===== config.mk =====
export PLATFORM = asap7
export DESIGN_NAME = io_input_port
export DESIGN_NICKNAME = d
export VERILOG_FILES = /design/src/rtl/io_input_port_pkg.sv /design/src/rtl/io_input_port_fifo_mem.sv /design/src/rtl/io_input_port.sv
export SDC_FILE = /design/constraint.sdc
export NUM_CORES = 1
export LEC_CHECK = 0
export ABC_AREA = 1
export BUFFER_PORTS_ARGS = -buffer_cell BUFx4_ASAP7_75t_R
export CORE_UTILIZATION = 64
export CORNER = BC
export CTS_CLUSTER_DIAMETER = 20
export DETAILED_ROUTE_END_ITERATION = 6
export PLACE_DENSITY = 0.87
export SETUP_SLACK_MARGIN = 50.0
export SLEW_MARGIN = 40
export SYNTH_ARGS = -nofsm -noshare
export SYNTH_HDL_FRONTEND = slang
export SYNTH_SLANG_ARGS = --single-unit

===== constraint.sdc =====
# times in ps, capacitances in fF
create_clock -name CLK -period 339 [get_ports CLK]
set_input_delay 33.9 -clock CLK [delete_from_list [all_inputs] [get_ports CLK]]
set_output_delay 33.9 -clock CLK [all_outputs]
set_load 1 [all_outputs]

===== src/rtl/io_input_port_pkg.sv =====
// Shared definitions for the external input channel reader.
//   IO_WIDTH        data word width
//   IO_FIFO_DEPTH   number of buffered words (power of two, >= 2)
//   IO_EMPTY_VALUE  value returned by a read that finds the FIFO empty
//   io_log2()       ceiling log2, sizes pointers and the word counter
package io_input_port_pkg;

  localparam int unsigned IO_WIDTH       = 16;
  localparam int unsigned IO_FIFO_DEPTH  = 4;
  localparam logic [15:0] IO_EMPTY_VALUE = 16'h0000;

  // Ceiling log2; a fixed-bound loop keeps it usable in constant contexts.
  function automatic int unsigned io_log2(input int unsigned n);
    int unsigned r;
    r = 0;
    for (int unsigned i = 0; i < 32; i++) begin
      if ((64'd1 << i) < 64'(n)) r = i + 1;
    end
    return r;
  endfunction

endpackage


===== src/rtl/io_input_port_fifo_mem.sv =====
// io_fifo_mem: DEPTH x WIDTH register array backing the input FIFO.
//   CLK     rising-edge clock
//   WrEn    write strobe; WrData is stored at WrAddr on the edge
//   WrAddr  write address
//   WrData  write data
//   RdAddr  read address (combinational read)
//   RdData  contents of the addressed entry
// Contents are not reset; the owner tracks which entries are valid.
module io_fifo_mem
  import io_input_port_pkg::*;
#(
  parameter int unsigned WIDTH = IO_WIDTH,
  parameter int unsigned DEPTH = IO_FIFO_DEPTH
) (
  input  logic                      CLK,
  input  logic                      WrEn,
  input  logic [io_log2(DEPTH)-1:0] WrAddr,
  input  logic [WIDTH-1:0]          WrData,
  input  logic [io_log2(DEPTH)-1:0] RdAddr,
  output logic [WIDTH-1:0]          RdData
);

  logic [WIDTH-1:0] mem_q [DEPTH];
  logic [WIDTH-1:0] mem_d [DEPTH];

  always_comb begin
    mem_d = mem_q;
    if (WrEn) mem_d[WrAddr] = WrData;
  end

  always_ff @(posedge CLK) begin
    mem_q <= mem_d;
  end

  assign RdData = mem_q[RdAddr];

endmodule


===== src/rtl/io_input_port.sv =====
// io_input_port: processor-side reader for the external 16-bit input channel.
// The device pushes words with a valid/ready handshake into a small FIFO; the
// control unit pops them with ReadEn and gets a registered ReadData one cycle
// later.
//   CLK        rising-edge clock
//   Reset      asynchronous, active-low reset
//   DevData    word offered by the device
//   DevValid   device has a word on DevData
//   DevReady   FIFO can accept a word (not full)
//   ReadEn     read strobe, one word per asserted cycle
//   ReadData   registered read result
//   ReadValid  one-cycle pulse: ReadData holds a real FIFO word
//   Empty      no words held
//   Full       DEPTH words held
//   Count      number of words held
//   Underflow  sticky: a read happened while empty
//   ClearErr   synchronous clear of Underflow
module io_input_port
  import io_input_port_pkg::*;
#(
  parameter int unsigned      WIDTH       = IO_WIDTH,
  parameter int unsigned      DEPTH       = IO_FIFO_DEPTH,
  parameter logic [WIDTH-1:0] EMPTY_VALUE = WIDTH'(IO_EMPTY_VALUE)
) (
  input  logic                    CLK,
  input  logic                    Reset,
  input  logic [WIDTH-1:0]        DevData,
  input  logic                    DevValid,
  output logic                    DevReady,
  input  logic                    ReadEn,
  output logic [WIDTH-1:0]        ReadData,
  output logic                    ReadValid,
  output logic                    Empty,
  output logic                    Full,
  output logic [io_log2(DEPTH):0] Count,
  output logic                    Underflow,
  input  logic                    ClearErr
);

  localparam int unsigned AW = io_log2(DEPTH);
  localparam int unsigned CW = AW + 1;

  logic [AW-1:0]    wptr_q, wptr_d;
  logic [AW-1:0]    rptr_q, rptr_d;
  logic [CW-1:0]    count_q, count_d;
  logic [WIDTH-1:0] rdata_q, rdata_d;
  logic             rvalid_q, rvalid_d;
  logic             underflow_q, underflow_d;

  logic             empty, full;
  logic             push, pop, under;
  logic [WIDTH-1:0] mem_rdata;

  // Flags come from the registered count only, never from this cycle's strobes.
  assign empty = (count_q == '0);
  assign full  = (count_q == CW'(DEPTH));

  assign push  = DevValid & ~full;
  assign pop   = ReadEn & ~empty;
  assign under = ReadEn & empty;

  io_fifo_mem #(
    .WIDTH (WIDTH),
    .DEPTH (DEPTH)
  ) u_mem (
    .CLK    (CLK),
    .WrEn   (push),
    .WrAddr (wptr_q),
    .WrData (DevData),
    .RdAddr (rptr_q),
    .RdData (mem_rdata)
  );

  always_comb begin
    wptr_d = wptr_q;
    rptr_d = rptr_q;
    if (push) wptr_d = wptr_q + AW'(1);
    if (pop)  rptr_d = rptr_q + AW'(1);
  end

  always_comb begin
    count_d = count_q;
    unique case ({push, pop})
      2'b10:   count_d = count_q + CW'(1);
      2'b01:   count_d = count_q - CW'(1);
      default: count_d = count_q;
    endcase
  end

  // An empty read reloads the hold register with EMPTY_VALUE; an idle cycle
  // keeps the last value.
  always_comb begin
    rdata_d  = rdata_q;
    rvalid_d = pop;
    if (pop) begin
      rdata_d = mem_rdata;
    end else if (under) begin
      rdata_d = EMPTY_VALUE;
    end
  end

  // A fresh underflow takes priority over ClearErr in the same cycle.
  always_comb begin
    underflow_d = underflow_q;
    if (under) begin
      underflow_d = 1'b1;
    end else if (ClearErr) begin
      underflow_d = 1'b0;
    end
  end

  always_ff @(posedge CLK or negedge Reset) begin
    if (!Reset) begin
      wptr_q      <= '0;
      rptr_q      <= '0;
      count_q     <= '0;
      rdata_q     <= EMPTY_VALUE;
      rvalid_q    <= 1'b0;
      underflow_q <= 1'b0;
    end else begin
      wptr_q      <= wptr_d;
      rptr_q      <= rptr_d;
      count_q     <= count_d;
      rdata_q     <= rdata_d;
      rvalid_q    <= rvalid_d;
      underflow_q <= underflow_d;
    end
  end

  assign DevReady  = ~full;
  assign Empty     = empty;
  assign Full      = full;
  assign Count     = count_q;
  assign ReadData  = rdata_q;
  assign ReadValid = rvalid_q;
  assign Underflow = underflow_q;

endmodule


==> impl_metrics.sql <==
INSERT INTO impl_metrics (metric_group, metric, value, unit) VALUES
('run_status', 'status', 'completed', ''),
('synth', 'cell_with_the_most_instances_after_synthesis', 'INVx1', ''),
('detailed_routing', 'detailroute.wirelength.m3', '498', 'microns'),
('detailed_routing', 'dr_total_vias', '3922', ''),
('synth', 'synth-async-reset-ratio', '0.2809', ''),
('detailed_routing', 'maxUsedRoutingLayer', 'M5', ''),
('synth', 'yosysSeqAreaShare', '0.4459', ''),
('placed_design', 'port_buffers', '44', ''),
('sta', 'max_freq', '4018', 'MHz'),
('detailed_routing', 'drtIter0Drc', '66', ''),
('sta', 'finalHoldViolCount', '0', ''),
('cells_and_area', 'finalCoreUtilization', '0.7319', ''),
('cells_and_area', 'sequential_cell_area', '28.14', 'sq um'),
('cells_and_area', 'num-nets-final', '569', ''),
('detailed_routing', 'wl_m2', '357', 'microns'),
('power_and_ir_drop', 'cellPowerDensity', '29810', 'nW/um^2'),
('cells_and_area', 'multi_input_area', '27.64', 'sq um'),
('synth', 'synthesized_instance_count', '488', ''),
('detailed_routing', 'drt_wl_total', '980', 'microns'),
('placed_design', 'placed_cell_area', '68.61', 'sq um'),
('cts', 'cts_buffer_depth', '2', ''),
('floorplan', 'fp-row-count', '36', ''),
('sta', 'clock_skew', '5.167', 'ps'),
('job', 'drv.max_cap_violation_count', '0', ''),
('global_route', 'first_pass_grt_wire_length', '1.645', 'mm'),
('sta', 'timing.final.crit_share', '0.7342', ''),
('synth', 'synthTopCellsByCount', 'INVx1 (109), NAND2x1 (84), OAI21x1 (69), DFFHQNx1 (64), OA21x2 (45)', ''),
('setup_path', 'r2r_setup_slack', '90', 'ps'),
('cts', 'cts.sink_count', '89', ''),
('cts', 'tritoncts', 'done', ''),
('cells_and_area', 'post_route_cells_drive_above_1_share', '0.2315', ''),
('min_path', 'hold_path.startpoint', 'DevData[0]', ''),
('cts', 'clock_pin_slew_of_the_registers_on_the_worst_case_setup_and_hold_paths', '33', 'ps'),
('detailed_routing', 'routedWlPerCell', '1.568', 'microns'),
('power_and_ir_drop', 'peakVddDrop', '9767', 'uV'),
('floorplan', 'die_outline_area', '142.3', 'sq um'),
('global_route', 'grt_start_max_net_pins', '33', ''),
('sta', 'tightest_slew', '142.1', 'ps'),
('sta', 'finalSetupViolCount', '0', ''),
('setup_path', 'worst_r2r_startpoint', 'Count[2]', ''),
('detailed_routing', 'drt_first_pass_iters', '3', ''),
('min_path', 'min_delay_path_class', 'in -> reg', ''),
('global_route', 'groute.usage.overall', '0.09053', ''),
('min_path', 'hold-path-cell-count', '3', ''),
('cts', 'post_cts.resized_instances', '0', ''),
('global_route', 'vias_in_the_first_global_route', '3808', ''),
('sta', 'period_minus_slack', '248.9', 'ps'),
('detailed_routing', 'drt.antenna.violating_nets', '0', ''),
('setup_path', 'critPathKind', 'reg -> reg', ''),
('floorplan', 'dieHeight', '11.93', 'microns'),
('synth', 'synth.distinct_cells', '22', ''),
('sta', 'max_slew_margin', '0.5561', ''),
('placed_design', 'place_hpwl', '665', 'microns'),
('power_and_ir_drop', 'power_leakage', '35.28', 'nW'),
('sta', 'final.hold.worst_slack', '8.999', 'ps'),
('cells_and_area', 'final_design_area_no_fill', '70.30', 'sq um'),
('setup_path', 'crit_arrival', '285', 'ps'),
('synth', 'yosysTopAreaCell', 'DFFHQNx1', ''),
('synth', 'yosys-top-cells-area', 'DFFHQNx1 (30%), DFFASRHQNx1 (15%), OAI21x1 (13%)', ''),
('cts', 'cts_buffers', '9', ''),
('cts', 'cts-htree-levels', '3', ''),
('detailed_routing', 'm4WireLength', '91', 'microns'),
('setup_path', 'worstPathMaxFanout', '32', ''),
('synth', 'ys.flop_type', 'DFFHQNx1', ''),
('setup_path', 'crit_path_start_kind', 'flip-flop', ''),
('synth', 'postSynthAreaPerCell', '0.1293', 'sq um'),
('placed_design', 'place.gp.congestion', '0.5200', ''),
('synth', 'mappedNetlistArea', '63.10', 'sq um'),
('synth', 'flop_and_latch_count_out_of_synthesis', '89', ''),
('sta', 'grt_setup_unrepaired', 'false', ''),
('min_path', 'whs_endpoint', 'u_mem.mem_q[0]', '');
timing repair:
item	in CTS	in global routing
setup buffers	0	0
endpoints found under the hold margin	25	1
hold buffers	3	1
worst max-delay path by stage:
stage | start | to | slack (ps)
final | Count[2] | u_mem.mem_q[45] | 90
after global routing | Count[2] | u_mem.mem_q[45] | 85
after CTS | Count[2] | u_mem.mem_q[41] | 97
after detailed placement | Count[2] | u_mem.mem_q[41] | 105
after global placement | Count[2] | u_mem.mem_q[43] | 108
after floorplan | Count[1] | u_mem.mem_q[49] | 152
area by class of cell:
cell class	count	area share
clock inverter	4	0.004562
tie	25	0.01555
tap	72	0.02986
timing repair buffer	51	0.07258
clock buffer	12	0.01535
sequential	89	0.4002
multi-input combinational	262	0.3932
inverter	110	0.06864
metrics by stage:
stage	std cells	setup slack [ps]
floorplan	512	152.1
global placement	605	108.2
detailed placement	605	104.8
CTS	624	96.53
global route	625	85.11
finish	625	90.12
sequential cells by signal, summed over array words and instances (netlist names):
name	cells
Count	3
ReadData	16
ReadValid	1
Underflow	1
rptr_q	2
u_mem.mem_q	64
wptr_q	2
routing by layer:
layer | global-route usage | vias up
M5 | 0.03157 | 0
M7 | 0 | -
M6 | 0 | 0
M3 | 0.1955 | 175
M1 | - | 1598
M4 | 0.02215 | 33
M2 | 0.1913 | 2116
report_power, final:
part	internal [mW]	switching (mW)
combinational	0.484	0.556
clock	0.0732	0.135
sequential	0.717	0.130
critical path: stages (launching register included):
cell and delay [ps]:
DFFASRHQNx1 67, OAI21x1 43, NOR2x2 24, NAND2x2 58
NAND2x1 16, OAI21x1 9
cells by family after synthesis:
family,synth area share
DFF,0.4459
xor gates and xnor gates,0.01271
buffers and inverters,0.1153
other,0.0006932
and+or+nand+nor,0.1493
AOI/OAI and AO/OA,0.2761
cells in the final DEF, fill, tap and decap left out, types with 3 or more instances in the layout:
cell,n
OA21x2,45
NAND2x1,84
OAI21x1,69
BUFx2,14
DFFHQNx1,64
DFFASRHQNx1,25
AO21x1,15
XOR2x2,5
NAND2x2,5
BUFx4,44
AOI21x1,7
INVx1,109
OAI22x1,15
AND2x2,3
TIEHIx1,25
NOR2x1,9
No activity file was read; power rests on OpenSTA's default activity.
